--- src/rtl/fp_conv_pkg.sv ---
// Shared definitions for the int<->fp conversion stages: exponent bias,
// field widths and the FSM state encoding.
package fp_conv_pkg;

    // Exponent given to an 8-bit fraction that needed no normalising shift.
    localparam logic [3:0] EXP_BASE = 4'hA;
    localparam int         EXP_W    = 4;
    localparam int         FRAC_W   = 8;

    typedef enum logic [1:0] {
        ST_IDLE = 2'd0,
        ST_NORM = 2'd1,
        ST_DONE = 2'd2
    } state_t;

endpackage

--- src/rtl/fp_lzc8.sv ---
// 8-bit leading-zero counter: count_o = number of zeros above the highest
// set bit, 8 for an all-zero input.
module fp_lzc8 (
    input  logic [7:0] data_i,
    output logic [3:0] count_o
);

    // Scan upward so the highest set bit is the last one to win.
    always_comb begin
        count_o = 4'd8;
        for (int i = 0; i < 8; i++) begin
            if (data_i[i]) begin
                count_o = 4'(7 - i);
            end
        end
    end

endmodule

--- src/rtl/int_fp_norm.sv ---
// Sign-magnitude 8-bit integer to sign/exponent/fraction converter.
// One word in flight at a time: IDLE accepts, NORM normalises, DONE holds
// the result until downstream takes it.
// Optional macro FP_NORM_FAST_EN: normalise in one NORM cycle using a
// leading-zero count instead of shifting one bit per cycle.
//
// Handshakes: a word transfers on a clk edge where in_valid && in_ready;
// a result transfers on a clk edge where out_valid && out_ready. Result
// fields are held stable while out_valid is high and out_ready is low.
module int_fp_norm #(
    parameter logic [3:0] EXP_BASE = fp_conv_pkg::EXP_BASE
) (
    input  logic       clk,
    input  logic       rst_n,
    input  logic       in_valid,
    output logic       in_ready,
    input  logic [7:0] in_int,
    output logic       out_valid,
    input  logic       out_ready,
    output logic       sign_o,
    output logic [3:0] exp_o,
    output logic [7:0] frac_o,
    output logic [1:0] dbg_state_o
);
    import fp_conv_pkg::*;

    localparam logic [EXP_W-1:0] EXP_ONE = EXP_W'(1);

    state_t              state_q, state_d;
    logic                sign_q, sign_d;
    logic [EXP_W-1:0]    exp_q, exp_d;
    logic [FRAC_W-1:0]   frac_q, frac_d;

`ifdef FP_NORM_FAST_EN
    logic [3:0] lz_cnt;

    fp_lzc8 u_lzc (
        .data_i  (frac_q),
        .count_o (lz_cnt)
    );
`endif

    // Next-state and datapath update; everything holds unless a case moves it.
    always_comb begin
        state_d = state_q;
        sign_d  = sign_q;
        exp_d   = exp_q;
        frac_d  = frac_q;
        unique case (state_q)
            ST_IDLE: begin
                if (in_valid) begin
                    sign_d  = in_int[7];
                    frac_d  = {in_int[6:0], 1'b0};
                    exp_d   = EXP_BASE;
                    state_d = ST_NORM;
                end
            end
            ST_NORM: begin
`ifdef FP_NORM_FAST_EN
                state_d = ST_DONE;
                if (frac_q == '0) begin
                    exp_d = '0;
                end else begin
                    frac_d = frac_q << lz_cnt;
                    exp_d  = exp_q - lz_cnt;
                end
`else
                if (frac_q == '0) begin
                    // Zero magnitude reports exponent 0; sign is kept.
                    exp_d   = '0;
                    state_d = ST_DONE;
                end else if (frac_q[FRAC_W-1]) begin
                    state_d = ST_DONE;
                end else begin
                    frac_d = frac_q << 1;
                    exp_d  = exp_q - EXP_ONE;
                end
`endif
            end
            ST_DONE: begin
                if (out_ready) begin
                    state_d = ST_IDLE;
                end
            end
            default: state_d = ST_IDLE;
        endcase
    end

    // State and datapath registers; reset drops any word in flight.
    always_ff @(posedge clk or negedge rst_n) begin
        if (!rst_n) begin
            state_q <= ST_IDLE;
            sign_q  <= 1'b0;
            exp_q   <= '0;
            frac_q  <= '0;
        end else begin
            state_q <= state_d;
            sign_q  <= sign_d;
            exp_q   <= exp_d;
            frac_q  <= frac_d;
        end
    end

    assign in_ready    = (state_q == ST_IDLE);
    assign out_valid   = (state_q == ST_DONE);
    assign sign_o      = sign_q;
    assign exp_o       = exp_q;
    assign frac_o      = frac_q;
    assign dbg_state_o = state_q;

endmodule

--- config.mk ---
export PLATFORM = ihp-sg13g2
export DESIGN_NAME = int_fp_norm
export DESIGN_NICKNAME = d
export VERILOG_FILES = /design/src/rtl/fp_conv_pkg.sv /design/src/rtl/fp_lzc8.sv /design/src/rtl/int_fp_norm.sv
export SDC_FILE = /design/constraint.sdc
export NUM_CORES = 1
export LEC_CHECK = 0
export ABC_AREA = 1
export BUFFER_PORTS_ARGS = -buffer_cell sg13g2_buf_2
export CAP_MARGIN = 20
export CORE_AREA = 22 22 85 88
export CTS_CLUSTER_DIAMETER = 50
export CTS_CLUSTER_SIZE = 8
export DETAILED_ROUTE_END_ITERATION = 6
export DIE_AREA = 0 0 107 110
export HOLD_SLACK_MARGIN = 0.02
export PLACE_DENSITY = 0.6
export RECOVER_POWER = 50
export SLEW_MARGIN = 0
export SYNTH_ARGS = -nofsm -noshare
export SYNTH_HDL_FRONTEND = slang
export SYNTH_SLANG_ARGS = --single-unit
export TNS_END_PERCENT = 20
--- constraint.sdc ---
create_clock -name clk -period 1.1 [get_ports clk]
set_input_delay 0.055 -clock clk [delete_from_list [all_inputs] [get_ports clk]]
set_output_delay 0.055 -clock clk [all_outputs]
set_load 0.05 [all_outputs]
==> flow_metrics.py, run 1 <==
metrics = {
    "routing": {
        "drcViolationCount": 0,
        "detailedRoute.firstPassIterationCount": 4,
        "drt-metal2-wl_um": 1530,
        "route.metal4.wl_um": 9,
        "routedWlPerCell_um": 21.5,
        "detail_route.vias_per_cell": 5.13,
        "routed_wl_um": 2920,
        "drt_iter0_drc": 32,
        "route.metal3.wl_um": 1380,
        "vias": 698,
        "antenna_left": 0,
    },
    "clocking": {
        "cts_buffers": 3,
        "ctsLongestPathBuffers": 2,
        "cts.repair.resized": 0,
        "hold_buffers": 0,
        "clkLatencyLatePin_ns": 0.18,
        "postCtsSetupBuffers": 0,
        "cts.clk_slew.worst_paths_ns": 0.09,
        "h-tree-depth": 1,
        "cts-root-buf": "buf_2",
        "clock_tree_from_tritoncts": "built",
        "cts.sink_count": 14,
    },
    "critical_path": {
        "worst-path-max-fanout": 5,
        "timing.critical_path.cells": "nand2_2, nor2_2, buf_1, nand2_1, o21ai_1, nand2_1, nand2_1",
        "timing.critical_path.mode_cell": "nand2_1",
        "critPathBufInv": 1,
        "worst_ep_arrival_time_ns": 1.02,
        "cp-start-kind": "register",
        "timing.critical_path.slowest_stage_cell": "dfrbpq_1",
        "required_ns": 1.18,
        "worst-setup-path-type": "reg -> reg",
        "crit_path_max_incr_delay_ns": 0.24,
        "reg2reg_slack_ns": 0.15,
        "worstSetupEndpointType": "register",
        "r2r-start": "dbg_state_o[0]",
        "timing.reg2reg.worst_path_depth": 7,
        "critical_path.reg2reg.endpoint": "frac_o[4]",
        "timing.critical_path.max_delay_family": "simple AND/OR/NAND/NOR gates",
    },
    "power": {
        "power.static_leakage_uw": 0.150,
        "pwr_density_cell_mw_per_mm2": 1480,
        "power.ir.vdd_worst_v": 0.0211,
    },
    "sta": {
        "hold_ws_ns": 0.0408,
        "slew_headroom_pct": 91.1,
        "layout_worst_path_cycle_share_pct": 86.0,
        "drv_fanout": 0,
        "maxClockFrequency_mhz": 1060,
        "grt_setup_unrepaired": "false",
        "final_layout_setup_total_negative_slack_ns": 0,
        "clock_skew_ns": 0.00431,
        "finalCriticalPeriod_ns": 0.946,
        "report.final.slew_viol_count": 0,
        "transition_time_at_the_pin_with_the_least_slew_margin_ns": 0.223,
        "setup_viol_count_final": 0,
        "timing.final.hold_violations": 0,
    },
    "floorplan": {
        "die_h_um": 110,
        "placement_rows": 17,
        "floorplan.die.width_um": 107,
        "floorplan.tapcells": 0,
        "floorplan.core_area_mm2": 0.00404,
        "ioPinCount": 29,
        "die-area_mm2": 0.0118,
        "floorplan.initialDensity_pct": 34.9,
    },
    "yosys": {
        "synth.most_common_cell": "nand2_1",
        "post_synth_instance_area_mm2": 0.00141,
        "synth_largest_type_area_fraction_pct": 48.6,
        "syn_nets": 115,
        "synth.lib_cells_used.distinct": 20,
        "post_synth_xor_area_fraction_pct": 0,
        "synth.yosys.seq_area_share_pct": 48.6,
        "post-synth-top-area-cell": "dfrbpq_1",
        "yosys_warnings": 1,
        "synthTopCellsByCount": "nand2_1 (36), dfrbpq_1 (14), inv_1 (12)",
        "synth_comb_area_leader": "simple AND/OR/NAND/NOR gates",
        "area_share_of_and_or_nand_nor_cells_after_synthesis_pct": 34.3,
        "syn_inst": 103,
        "netlist_top_cells_area": "dfrbpq_1 (49%), nand2_1 (19%), o21ai_1 (5.1%), inv_1 (4.6%), nor2_1 (4.6%)",
        "synth_ff_type": "dfrbpq_1",
        "synth-compound-area-share_pct": 7.46,
        "synthesis.area_per_instance_um2": 13.7,
        "mux_cell_area_share_after_synthesis_pct": 2.70,
        "synth_seq_cells": 14,
    },
    "grt": {
        "gr-usage-metal3_pct": 6.27,
        "wire_length_of_the_first_global_routing_pass_um": 4590,
        "gr-total-overflow": 0,
        "metal2_usage_pct": 8.46,
        "globalRoutemetal4Util_pct": 0,
        "grt.busiest_layer": "Metal2",
        "pin_count_of_the_biggest_net_entering_global_routing": 9,
        "initial_antenna_violation_count": 0,
        "number_of_global_route_vias_before_repair": 768,
        "globalRouteTotalUtil_pct": 3.63,
    },
    "finish": {
        "flow.area_growth_from_synthesis_pct": 19.9,
        "stdcell_count": 136,
        "share_of_final_layout_standard_cells_stronger_than_drive_strength_1_pct": 25.0,
        "antenna-diode-count": 0,
        "fin_nets": 150,
    },
    "placed_design": {
        "post-dp-hpwl_um": 2390,
        "io_buffer_count": 27,
        "gp_congestion": 0.491,
        "place.detailed.instances": 132,
    },
    "job": {
        "max_cap_viol_count": 0,
    },
    "min_path": {
        "hold_path_depth": 3,
        "hold_class": "in -> reg",
        "hold_start": "in_int[0]",
        "min_to": "frac_o[1]",
    },
    "status": {
        "status": "completed",
    },
}
==> cell families after synthesis <==
group,count (synthesis)
muxes,2
and+or+nand+nor,60
AOI/OAI and AO/OA,11
buffers and inverters,15
other,1
DFF,14
==> per-layer routing <==
layer   vias up  share of wire, %
Metal1      388                 -
Metal2      306                52
Metal3        4                47
Metal4        0              0.31
Metal5        -                 0
==> area by class of cell <==
cell class                      count  area (µm²)
Fill cell                         276        2350
Tie cell                            1        7.26
Timing Repair Buffer               31         258
Sequential cell                    14         686
Inverter                           14        83.5
Clock buffer                        3        27.2
Multi-Input combinational cell     73         631
==> power by group <==
group	switching (µW)	internal [µW]
sequential	120	1000
combinational	850	363
clock	112	55.4
==> layout by cell type, fill, tap and decap left out <==
cell type	count
a21oi_1	2
nand3b_1	1
o21ai_1	8
mux2_1	1
inv_2	1
nor2b_1	3
mux2_2	1
dfrbpq_1	14
a21oi_2	1
tielo	1
nor3_1	1
nor2b_2	2
nand2_2	2
nand2_1	36
nand2b_1	2
nor2_1	8
inv_1	12
buf_2	21
buf_1	13
inv_4	1
nor2_2	5
==> worst register-to-register path, delay by kind of cell, from the launching register on <==
kind | cells | stage delay [ns]
buffers and inverters | 1 | 0.14
AO/OA/AOI/OAI | 1 | 0.05
flip-flops | 1 | 0.24
AND/OR/NAND/NOR | 5 | 0.42
==> registers in the layout (all words and copies together) (netlist names) <==
name         cells
sign_o           1
exp_o            4
frac_o           7
dbg_state_o      2
==> worst max-delay path by stage <==
stage	to	slack, ns	cells past startpoint	from
after floorplan	frac_o[1]	0.06	6	dbg_state_o[0]
after global routing	frac_o[4]	0.04	7	dbg_state_o[0]
after detailed placement	frac_o[2]	0.09	6	dbg_state_o[0]
after global placement	frac_o[5]	0.14	6	dbg_state_o[0]
after CTS	frac_o[2]	0.05	6	dbg_state_o[0]
final	frac_o[4]	0.15	7	dbg_state_o[0]
==> through the flow <==
stage	util, %	total power, µW	instance area, µm²	setup WS, ns
after global placement	41.4	2390	1670	0.139
after CTS	42.1	2560	1700	0.0532
after floorplan	-	2040	1420	0.0584
after detailed placement	41.4	2400	1670	0.0948
final	41.9	2500	1690	0.154
after global routing	41.9	2670	1690	0.0429
(Power assumes the default switching activity.)
==> run 2, diff against run 1 <==
- CTS_BUF_LIST: not set -> sg13g2_buf_4
==> flow_metrics.py, run 2 (synthesis gave the netlist of run 1 again) <==
metrics = {
    "critical_path": {
        "worst_ep_arrival_time_ns": 1.02,
        "timing.reg2reg.worst_path_depth": 7,
        "cp-start-kind": "register",
        "worst-setup-path-type": "reg -> reg",
        "worst-path-max-fanout": 5,
        "required_ns": 1.16,
        "worstSetupEndpointType": "register",
    },
    "placed_design": {
        "io_buffer_count": 27,
        "pre_cts_slack_ns": 0.0948,
        "post-dp-hpwl_um": 2390,
        "gp_congestion": 0.491,
    },
    "sta": {
        "layout_worst_path_cycle_share_pct": 87.2,
        "finalCriticalPeriod_ns": 0.959,
        "slew_headroom_pct": 91.1,
        "clock_skew_ns": 0.00111,
        "timing.final.ws_setup_ns": 0.141,
        "final_layout_setup_total_negative_slack_ns": 0,
        "grt_setup_unrepaired": "false",
        "setup_viol_count_final": 0,
        "drv_fanout": 0,
        "report.final.slew_viol_count": 0,
        "maxClockFrequency_mhz": 1040,
        "timing.final.hold_violations": 0,
        "transition_time_at_the_pin_with_the_least_slew_margin_ns": 0.223,
    },
    "routing": {
        "detail_route.vias_per_cell": 5.15,
        "drt-metal2-wl_um": 1570,
        "drt_iter0_drc": 24,
        "detailedRoute.firstPassIterationCount": 4,
        "routed_wl_um": 2980,
        "routedWlPerCell_um": 21.9,
        "route.metal4.wl_um": 16,
        "drcViolationCount": 0,
        "antenna_left": 0,
        "vias": 701,
        "route.metal3.wl_um": 1390,
    },
    "floorplan": {
        "die_h_um": 110,
        "floorplan.core_area_mm2": 0.00404,
        "floorplan.tapcells": 0,
        "floorplan.die.width_um": 107,
        "ioPinCount": 29,
        "placement_rows": 17,
        "floorplan.initialDensity_pct": 34.9,
        "die-area_mm2": 0.0118,
    },
    "clocking": {
        "cts.sink_count": 14,
        "cts.clk_slew.worst_paths_ns": 0.05,
        "clock_tree_from_tritoncts": "built",
        "h-tree-depth": 1,
        "cts-root-buf": "buf_4",
        "ctsLongestPathBuffers": 2,
        "hold_buffers": 0,
        "cts_buffers": 3,
        "cts.repair.resized": 0,
        "clkLatencyLatePin_ns": 0.18,
    },
    "finish": {
        "share_of_final_layout_standard_cells_stronger_than_drive_strength_1_pct": 25.0,
        "layout.cells.most_common": "nand2_1",
        "flow.area_growth_from_synthesis_pct": 21.1,
        "antenna-diode-count": 0,
        "largest_reg_flops": 7,
        "fin_nets": 150,
        "utilization_pct": 42.3,
        "top_library_cells_by_usage_in_the_layout_fill_and_taps_aside": "nand2_1 (36), buf_2 (18), dfrbpq_1 (14), buf_1 (13), inv_1 (12)",
    },
    "power": {
        "power.static_leakage_uw": 0.150,
        "pwr_density_cell_mw_per_mm2": 1500,
        "power.ir.vdd_worst_v": 0.0161,
    },
    "grt": {
        "number_of_global_route_vias_before_repair": 774,
        "pin_count_of_the_biggest_net_entering_global_routing": 9,
        "initial_antenna_violation_count": 0,
        "globalRouteTotalUtil_pct": 3.68,
        "wire_length_of_the_first_global_routing_pass_um": 4670,
        "gr-total-overflow": 0,
    },
    "min_path": {
        "hold_path_depth": 3,
        "hold_class": "in -> reg",
    },
    "status": {
        "status": "completed",
    },
    "job": {
        "max_cap_viol_count": 0,
    },
}
-- run 2: cell types whose count changed in the layout (fill, tap and decap cells not counted) --
cell | previous run | this run
buf_4 | 0 | 3
buf_2 | 21 | 18
-- run 2: timing repair --
action | CTS | global route
endpoints found under the setup margin | 0 | 8
hold endpoints to repair | 0 | 0
setup buffers | 0 | 1
-- run 2: metal layers --
| layer | vias to the layer above | share of wire [%] | global-route usage (%) |
|---|---|---|---|
| Metal3 | 5 | 47 | 6.27 |
| Metal2 | 305 | 53 | 8.66 |
| Metal4 | 0 | 0.54 | 0 |
| Metal5 | - | 0 | 0 |
| Metal1 | 391 | - | - |
-- run 2: through the flow --
step	instance area [µm²]	std cells	hold WS (ns)	power [µW]
finish	1710	136	0.0574	2560
global placement	1670	132	0.236	2390
floorplan	1420	103	0.152	2040
CTS	1720	135	0.0592	2620
global route	1710	136	0.0589	2730
detailed placement	1670	132	0.247	2400
-- run 2: area by class of cell --
class	instances	area, µm²
Multi-Input combinational cell	73	631
Sequential cell	14	686
Fill cell	276	2330
Timing Repair Buffer	31	258
Clock buffer	3	43.5
Tie cell	1	7.26
Inverter	14	83.5
-- run 2: worst paths after layout --
kind	from	slack [ns]	to
max	dbg_state_o[0]	0.14	frac_o[4]
min	in_int[0]	0.06	frac_o[1]
max reg2reg	dbg_state_o[0]	0.14	frac_o[4]
min reg2reg	frac_o[6]	0.31	frac_o[6]
max in group asynchronous	rst_n	0.59	exp_o[3]
min in group asynchronous	rst_n	0.22	frac_o[1]
-- run 2: critical path, stage by stage (launching register included) --
cell and delay, ns:
dfrbpq_1 0.23, nand2_2 0.12, nor2_2 0.11, buf_1 0.15
nand2_1 0.07, o21ai_1 0.05, nand2_1 0.08, nand2_1 0.05
-- run 2: where the power goes --
| group | switching (µW) | total (µW) | internal, µW |
|---|---|---|---|
| combinational | 855 | 1220 | 362 |
| sequential | 120 | 1130 | 1010 |
| clock | 110 | 211 | 101 |
==> run 3, diff against run 2 <==
- MAX_ROUTING_LAYER: not set -> Metal4
==> flow_metrics.py, run 3 (synthesis gave the netlist of run 1 again) <==
metrics = {
    "status": {
        "status": "completed",
    },
    "critical_path": {
        "worst-setup-path-type": "reg -> reg",
        "critical_path.reg2reg.endpoint": "frac_o[2]",
        "cp-start-kind": "register",
        "worstSetupEndpointType": "register",
        "required_ns": 1.16,
        "worst_ep_arrival_time_ns": 1.02,
        "r2r-start": "dbg_state_o[0]",
        "reg2reg_slack_ns": 0.14,
        "worst-path-max-fanout": 5,
        "timing.reg2reg.worst_path_depth": 7,
    },
    "finish": {
        "top_library_cells_by_usage_in_the_layout_fill_and_taps_aside": "nand2_1 (36), buf_2 (18), dfrbpq_1 (14), buf_1 (13), inv_1 (12)",
        "layout.cells.most_common": "nand2_1",
        "fillCellCount": 277,
        "antenna-diode-count": 0,
        "fin_nets": 150,
        "largest_reg_flops": 7,
        "share_of_final_layout_standard_cells_stronger_than_drive_strength_1_pct": 25.0,
        "flow.area_growth_from_synthesis_pct": 21.1,
    },
    "routing": {
        "detail_route.vias_per_cell": 5.08,
        "routed_wl_um": 2970,
        "antenna_left": 0,
        "drt_iter0_drc": 23,
        "vias": 691,
        "drcViolationCount": 0,
        "detailedRoute.firstPassIterationCount": 4,
        "routedWlPerCell_um": 21.8,
    },
    "placed_design": {
        "io_buffer_count": 27,
        "post-dp-hpwl_um": 2390,
        "gp_congestion": 0.605,
    },
    "power": {
        "pwr-share-seq_pct": 44.3,
        "power.static_leakage_uw": 0.149,
        "cell_internal_pwr_uw": 1470,
        "power.clock.fraction_pct": 8.1,
        "pwr_density_cell_mw_per_mm2": 1490,
        "net-switching-power_uw": 1080,
        "net_switching_fraction_of_the_power_pct": 42.3,
        "power.ir.vdd_worst_v": 0.0161,
        "power.share.combinational_pct": 47.6,
    },
    "min_path": {
        "hold_start": "in_int[0]",
        "hold_path_depth": 3,
        "hold_class": "in -> reg",
        "min_to": "frac_o[1]",
    },
    "sta": {
        "layout_worst_path_cycle_share_pct": 87.4,
        "finalCriticalPeriod_ns": 0.962,
        "hold_ws_ns": 0.0540,
        "clock_skew_ns": 0.000207,
        "timing.final.hold_violations": 0,
        "report.final.slew_viol_count": 0,
        "maxClockFrequency_mhz": 1040,
        "drv_fanout": 0,
        "grt_setup_unrepaired": "false",
        "setup_viol_count_final": 0,
        "transition_time_at_the_pin_with_the_least_slew_margin_ns": 0.223,
        "slew_headroom_pct": 91.1,
        "final_layout_setup_total_negative_slack_ns": 0,
    },
    "floorplan": {
        "floorplan.tapcells": 0,
        "placement_rows": 17,
        "floorplan.initialDensity_pct": 34.9,
        "die-area_mm2": 0.0118,
        "floorplan.core_area_mm2": 0.00404,
        "die_h_um": 110,
        "ioPinCount": 29,
        "floorplan.die.width_um": 107,
    },
    "clocking": {
        "cts_buffers": 3,
        "hold_buffers": 0,
        "cts.sink_count": 14,
        "h-tree-depth": 1,
        "clkLatencyLatePin_ns": 0.17,
        "cts-root-buf": "buf_4",
        "clock_tree_from_tritoncts": "built",
        "cts.clk_slew.worst_paths_ns": 0.05,
        "ctsLongestPathBuffers": 2,
    },
    "grt": {
        "pin_count_of_the_biggest_net_entering_global_routing": 9,
        "globalRouteTotalUtil_pct": 5.08,
        "number_of_global_route_vias_before_repair": 785,
        "initial_antenna_violation_count": 0,
        "wire_length_of_the_first_global_routing_pass_um": 4640,
        "gr-total-overflow": 0,
    },
    "job": {
        "max_cap_viol_count": 0,
    },
}
==> run 3: cell counts in the layout (fill, tap and decap cells not counted) <==
No cell type changed its count.
==> run 3: power groups by stage <==
stage / combinational (µW) / clock [µW] / sequential, µW
finish: 1220 / 207 / 1130
floorplan: 550 / 0 / 1490
detailed placement: 1260 / 0 / 1140
global placement: 1250 / 0 / 1140
CTS: 1260 / 217 / 1130
global route: 1340 / 238 / 1160
==> run 3: worst max path at each step <==
stage	start	endpoint	slack, ns	cells after the start
2_1_floorplan	dbg_state_o[0]	frac_o[1]	0.06	6
3_3_place_gp	dbg_state_o[0]	frac_o[5]	0.14	6
3_5_place_dp	dbg_state_o[0]	frac_o[2]	0.09	6
4_1_cts	dbg_state_o[0]	frac_o[2]	0.07	6
5_1_grt	dbg_state_o[0]	frac_o[4]	0.03	7
6_report	dbg_state_o[0]	frac_o[2]	0.14	7
==> run 3: critical path: stages, from the launching register on <==
cell and delay [ns]:
dfrbpq_1 0.23, nand2_2 0.11, nor2_2 0.12, buf_1 0.15
nand2_1 0.07, o21ai_1 0.05, nand2_1 0.07, nand2_1 0.05
==> run 3: layout make-up <==
| class | instances | area, µm² | area share, % |
|---|---|---|---|
| inverters | 14 | 83.5 | 4.88 |
| clock buffers | 3 | 43.5 | 2.55 |
| tie cells | 1 | 7.26 | 0.425 |
| repair buffers | 31 | 258 | 15.1 |
| flip-flops and latches | 14 | 686 | 40.1 |
| multi-input cells | 73 | 631 | 36.9 |
==> run 3: through the flow <==
| stage | util, % | std cells | setup slack [ns] | power [µW] | instance area (µm²) |
|---|---|---|---|---|---|
| global placement | 41.4 | 132 | 0.139 | 2390 | 1670 |
| global route | 42.3 | 136 | 0.0290 | 2730 | 1710 |
| finish | 42.3 | 136 | 0.138 | 2550 | 1710 |
| floorplan | - | 103 | 0.0584 | 2040 | 1420 |
| CTS | 42.5 | 135 | 0.0684 | 2620 | 1720 |
| detailed placement | 41.4 | 132 | 0.0948 | 2400 | 1670 |
==> run 3: routing by layer <==
metal	wire length [µm]	GRT usage, %	up-vias	share of wire (%)
Metal2	1550	8.62	295	52
Metal4	36	0	0	1.2
Metal1	-	-	388	-
Metal5	0	-	-	0
Metal3	1380	6.27	8	47
==> run 3: timing repair <==
item                                    in CTS  in global routing
setup buffers                                0                  1
gates resized for setup                      0                  0
endpoints found under the setup margin       0                  8
